### src/rtl/pipe_hazard_ctrl.sv
// Hazard/stall controller for the 5-stage pipeline: load-use, HI/LO wait, branch flush, dmem freeze.
// Zero-latency combinational hold/clear outputs; dmem_busy freezes every stage and outranks all other requests.
module pipe_hazard_ctrl #(
  parameter int MULDIV_CYCLES = 32,
  parameter int CNT_W         = 32
) (
  input  logic             clk,
  input  logic             rst_n,
  input  logic [4:0]       id_rs,
  input  logic [4:0]       id_rt,
  input  logic             id_uses_rs,
  input  logic             id_uses_rt,
  input  logic             id_reads_hilo,
  input  logic             ex_memread,
  input  logic [4:0]       ex_rd,
  input  logic             ex_muldiv_start,
  input  logic             mem_branch_taken,
  input  logic             dmem_busy,
  output logic             hold_pc,
  output logic             hold_ifid,
  output logic             hold_idex,
  output logic             hold_exmem,
  output logic             hold_memwb,
  output logic             clear_ifid,
  output logic             clear_idex,
  output logic             clear_exmem,
  output logic             clear_memwb,
  output logic             muldiv_busy,
  output logic [CNT_W-1:0] stall_count
);

  localparam int MDW = $clog2(MULDIV_CYCLES + 1);
  localparam logic [MDW-1:0] MD_LOAD = MDW'(MULDIV_CYCLES - 1);

  typedef enum logic {RUN = 1'b0, MD_BUSY = 1'b1} state_t;

  state_t           state_q, state_d;
  logic [MDW-1:0]   md_cnt_q, md_cnt_d;
  logic [CNT_W-1:0] stall_count_q, stall_count_d;

  logic lu, hl, md_accept;

  assign muldiv_busy = (state_q == MD_BUSY);
  assign stall_count = stall_count_q;

  assign lu = ex_memread && (ex_rd != 5'd0) &&
              ((id_uses_rs && (id_rs == ex_rd)) || (id_uses_rt && (id_rt == ex_rd)));
  assign hl = id_reads_hilo && muldiv_busy;

  // A start under a flush is squashed; under a freeze it comes back next cycle.
  assign md_accept = ex_muldiv_start && !mem_branch_taken && !dmem_busy;

  always_comb begin
    hold_pc     = 1'b0;
    hold_ifid   = 1'b0;
    hold_idex   = 1'b0;
    hold_exmem  = 1'b0;
    hold_memwb  = 1'b0;
    clear_ifid  = 1'b0;
    clear_idex  = 1'b0;
    clear_exmem = 1'b0;
    clear_memwb = 1'b0;
    if (!rst_n) begin
      clear_ifid  = 1'b1;
      clear_idex  = 1'b1;
      clear_exmem = 1'b1;
      clear_memwb = 1'b1;
    end else if (dmem_busy) begin
      hold_pc    = 1'b1;
      hold_ifid  = 1'b1;
      hold_idex  = 1'b1;
      hold_exmem = 1'b1;
      hold_memwb = 1'b1;
    end else if (mem_branch_taken) begin
      clear_ifid  = 1'b1;
      clear_idex  = 1'b1;
      clear_exmem = 1'b1;
    end else if (lu || hl) begin
      hold_pc    = 1'b1;
      hold_ifid  = 1'b1;
      clear_idex = 1'b1;
    end
  end

  // The mult/div unit runs on its own, so the count keeps moving through freezes and flushes.
  always_comb begin
    state_d  = state_q;
    md_cnt_d = md_cnt_q;
    case (state_q)
      RUN: begin
        if (md_accept) begin
          state_d  = MD_BUSY;
          md_cnt_d = MD_LOAD;
        end
      end
      MD_BUSY: begin
        if (md_accept) begin
          md_cnt_d = MD_LOAD;
        end else if (md_cnt_q == '0) begin
          state_d = RUN;
        end else begin
          md_cnt_d = md_cnt_q - MDW'(1);
        end
      end
      default: begin
        state_d  = RUN;
        md_cnt_d = '0;
      end
    endcase
  end

  always_comb begin
    stall_count_d = stall_count_q;
    if (hold_pc && (stall_count_q != {CNT_W{1'b1}})) begin
      stall_count_d = stall_count_q + CNT_W'(1);
    end
  end

  always_ff @(posedge clk or negedge rst_n) begin
    if (!rst_n) begin
      state_q       <= RUN;
      md_cnt_q      <= '0;
      stall_count_q <= '0;
    end else begin
      state_q       <= state_d;
      md_cnt_q      <= md_cnt_d;
      stall_count_q <= stall_count_d;
    end
  end

endmodule

### config.mk
export PLATFORM = asap7
export DESIGN_NAME = pipe_hazard_ctrl
export DESIGN_NICKNAME = d
export VERILOG_FILES = /design/src/rtl/pipe_hazard_ctrl.sv
export SDC_FILE = /design/constraint.sdc
export NUM_CORES = 1
export LEC_CHECK = 0
export ABC_CLOCK_PERIOD_IN_PS = 540
export BUFFER_PORTS_ARGS = -buffer_cell BUFx2_ASAP7_75t_R
export CAP_MARGIN = 20
export CORE_MARGIN = 0.75
export CORE_UTILIZATION = 26
export CORNER = TC
export DETAILED_ROUTE_END_ITERATION = 12
export GPL_TIMING_DRIVEN = 0
export PLACE_DENSITY_LB_ADDON = 0.3
export SKIP_LAST_GASP = 1
export SLEW_MARGIN = 20
export SYNTH_ARGS = -nofsm -noshare
export SYNTH_HDL_FRONTEND = slang
export SYNTH_SLANG_ARGS = --single-unit
export TNS_END_PERCENT = 10
### constraint.sdc
# times in ps, capacitances in fF
create_clock -name clk -period 540 [get_ports clk]
set_input_delay 0 -clock clk [delete_from_list [all_inputs] [get_ports clk]]
set_output_delay 0 -clock clk [all_outputs]
set_load 5 [all_outputs]
==> out/qor.yml <==
outcome: "finished clean"
swShare_pct: 43.0
grt_pass1_vias: 2373
cp.depth: 8
power.density_nw_per_um2: 10900
yosysWarnings: 1
rr_worst_depth: 8
num_rows: 42
crit_start: "stall_count[2]"
final.setup.worst_slack_ps: 168
die_w_um: 13.1
initialDrtViolationCount: 18
grt_usage_pct: 5.13
die_h_um: 13.1
post-place-ws_ps: 165
setup-violations-final: 0
core_um2: 132
routed_wl_um: 706
grt_max_degree: 40
crit_type: "reg2reg"
fin_setup_tns_ps: 0
period_share_pct: 68.8
cts.clk_slew.worst_paths_ps: 23
critical-path-top-delay-family: "simple AND/OR/NAND/NOR gates"
seq_power_share_pct: 37.4
clk_latency_ps: 55
vias_per_cell: 5.38
yosysSeqAreaShare_pct: 41.9
antenna_left: 0
finalMaxSlewViolations: 0
hold_viol: 0
crit_path_max_incr_delay_ps: 77
grt_pass1_wl_mm: 1.15
post_drt_wl_per_cell_um: 1.60
min_period_ps: 372
cts_tree: "built"
highest_layer: "M5"
grt_remaining_overflow: 0
ir_drop_mv: 2.12
dr_wl_m3_um: 339
synth_cell_type_count: 28
wl_m2_um: 281
fin_hold_ws_ps: 2.09
power_mw: 0.492
synth.area.top_cells: "DFFASRHQNx1 (42%), XNOR2x1 (14%), INVx1 (6.5%)"
fmax_mhz: 2690
leakage_nw: 36.5
cts_setup_buffers: 0
maxCapViolCount: 0
dr.pass1.iters: 2
synth_top_area_share_pct: 41.9
cts-buffers-inserted: 5
r2r_slack_ps: 168
p_switching_mw: 0.211
slowest_stage: "DFFASRHQNx1"
diodes: 0
max_slew_margin_pct: 46.2
cts-root-buf: "BUFx4"
dieArea_um2: 173
clock_skew_ps: 3.28
avgSynthCellArea_um2: 0.144
tightest_slew_ps: 172
critPathBufInv: 1
io_pins: 66
rsz0062_at_grt: "no"
wl_m4_um: 67
r2r_end: "stall_count[21]"
internal_power_mw: 0.280
holdPathStages: 4
synth_top_area_cell: "DFFASRHQNx1"
cp.required_ps: 577
crit_chain: "OR5x1, OR4x1, OR3x2, NOR2x2, BUFx6f, AND3x1, AND3x2, XNOR2x1"
cp-start-kind: "flip-flop"
syn_area_um2: 35.3
path_max_fanout: 10
portBuffers: 65
vias: 2371
p_clk_share_pct: 11.9
crit_path_end_kind: "flip-flop"
cts.sink_count: 39
netlist_instances: 244
hold_class: "in2reg"
start_util_pct: 26.8
cp.arrival_ps: 409
yosys_register_bits: 39
syn_to_final_growth_pct: 28.2
combPwrFrac_pct: 50.7
nNetsFinal: 381
dp.final_hpwl_um: 540
clk_path_buf_depth: 2
r2r-start: "stall_count[2]"
drive_above_1_share_pct: 41.2
endpoint: "stall_count[21]"
gp_congestion: 0.527
drc: 0
h-tree-depth: 2
[cell usage in the layout, fill, tap and decap left out, drive strengths merged, types with 2 or more instances in the layout]
cell,n
AND2,5
AND3,18
AND4,23
AO21,7
BUF,86
DFFASRHQN,39
INV,53
NAND2,3
NOR2,8
OA21,2
OA211,3
OR2,6
OR3,13
OR4,4
OR5,4
TIEHI,39
XNOR2,41
[layout make-up]
class / count / area [µm²]
repair buffers: 68 / 4.96
well taps: 84 / 2.45
multi-input cells: 140 / 17.0
flip-flops and latches: 39 / 14.8
inverters: 53 / 2.33
tie cells: 39 / 1.71
clock buffers: 7 / 0.889
fillers: 660 / 86.4
plain buffers: 11 / 1.11
[power groups by stage]
stage	clock [mW]	combinational, mW	sequential, mW
global placement	0	0.249	0.187
global route	0.0620	0.262	0.188
finish	0.0585	0.249	0.184
CTS	0.0595	0.252	0.184
detailed placement	0	0.251	0.187
floorplan	0	0.200	0.181
[registers in the layout, summed over array words and instances, names as in the netlist]
register,flops
muldiv_busy,1
stall_count,32
md_cnt_q,6
[synthesized netlist by cell type (all sizes together)]
cell type  instances
INV               53
XNOR2             41
DFFASRHQN         39
AND4              23
AND3              18
OR3               13
BUF               11
NOR2               8
AO21               7
OR2                6
AND2               5
OR4                4
OR5                4
NAND2              3
OA211              3
OA21               2
AOI211             1
AOI21              1
NAND3              1
TIEHI              1
[cells by family after synthesis]
| kind of cell | count (synthesis) | synth area share, % |
|---|---|---|
| simple gates | 85 | 24.2 |
| other cells | 1 | 0.124 |
| compound gates | 14 | 4.14 |
| xor+xnor | 41 | 19.9 |
| buf+inv | 64 | 9.76 |
| flops | 39 | 41.9 |
[worst min-delay path by stage]
stage / startpoint / end
2_1_floorplan: rst_n / md_cnt_q[0]
3_3_place_gp: rst_n / stall_count[25]
3_5_place_dp: rst_n / stall_count[26]
4_1_cts: mem_branch_taken / md_cnt_q[2]
5_1_grt: mem_branch_taken / md_cnt_q[2]
6_report: mem_branch_taken / md_cnt_q[2]
[worst min-delay path: cells and delay by family]
kind	cells	cell delay [ps]
compound gates	1	24
buf+inv	2	21
simple gates	1	28
[layer usage]
metal	vias up	track usage, %
M5	0	1.27
M6	0	0
M7	-	0
M2	1308	11.3
M1	922	-
M4	26	2.51
M3	115	10.0
[per-stage QoR]
step | util, % | area (µm²) | std cells
2_1_floorplan | - | 36.9 | 282
3_3_place_gp | 33.5 | 44.1 | 431
3_5_place_dp | 33.5 | 44.1 | 431
4_1_cts | 34.3 | 45.2 | 441
5_1_grt | 34.3 | 45.2 | 441
6_report | 34.3 | 45.2 | 441
[what timing repair did]
item | CTS | global route
setup endpoints to repair | 0 | 0
endpoints found under the hold margin | 43 | 0
gates resized for setup | 0 | 0
hold buffers | 3 | 0
No activity file was read; power rests on OpenSTA's default activity.
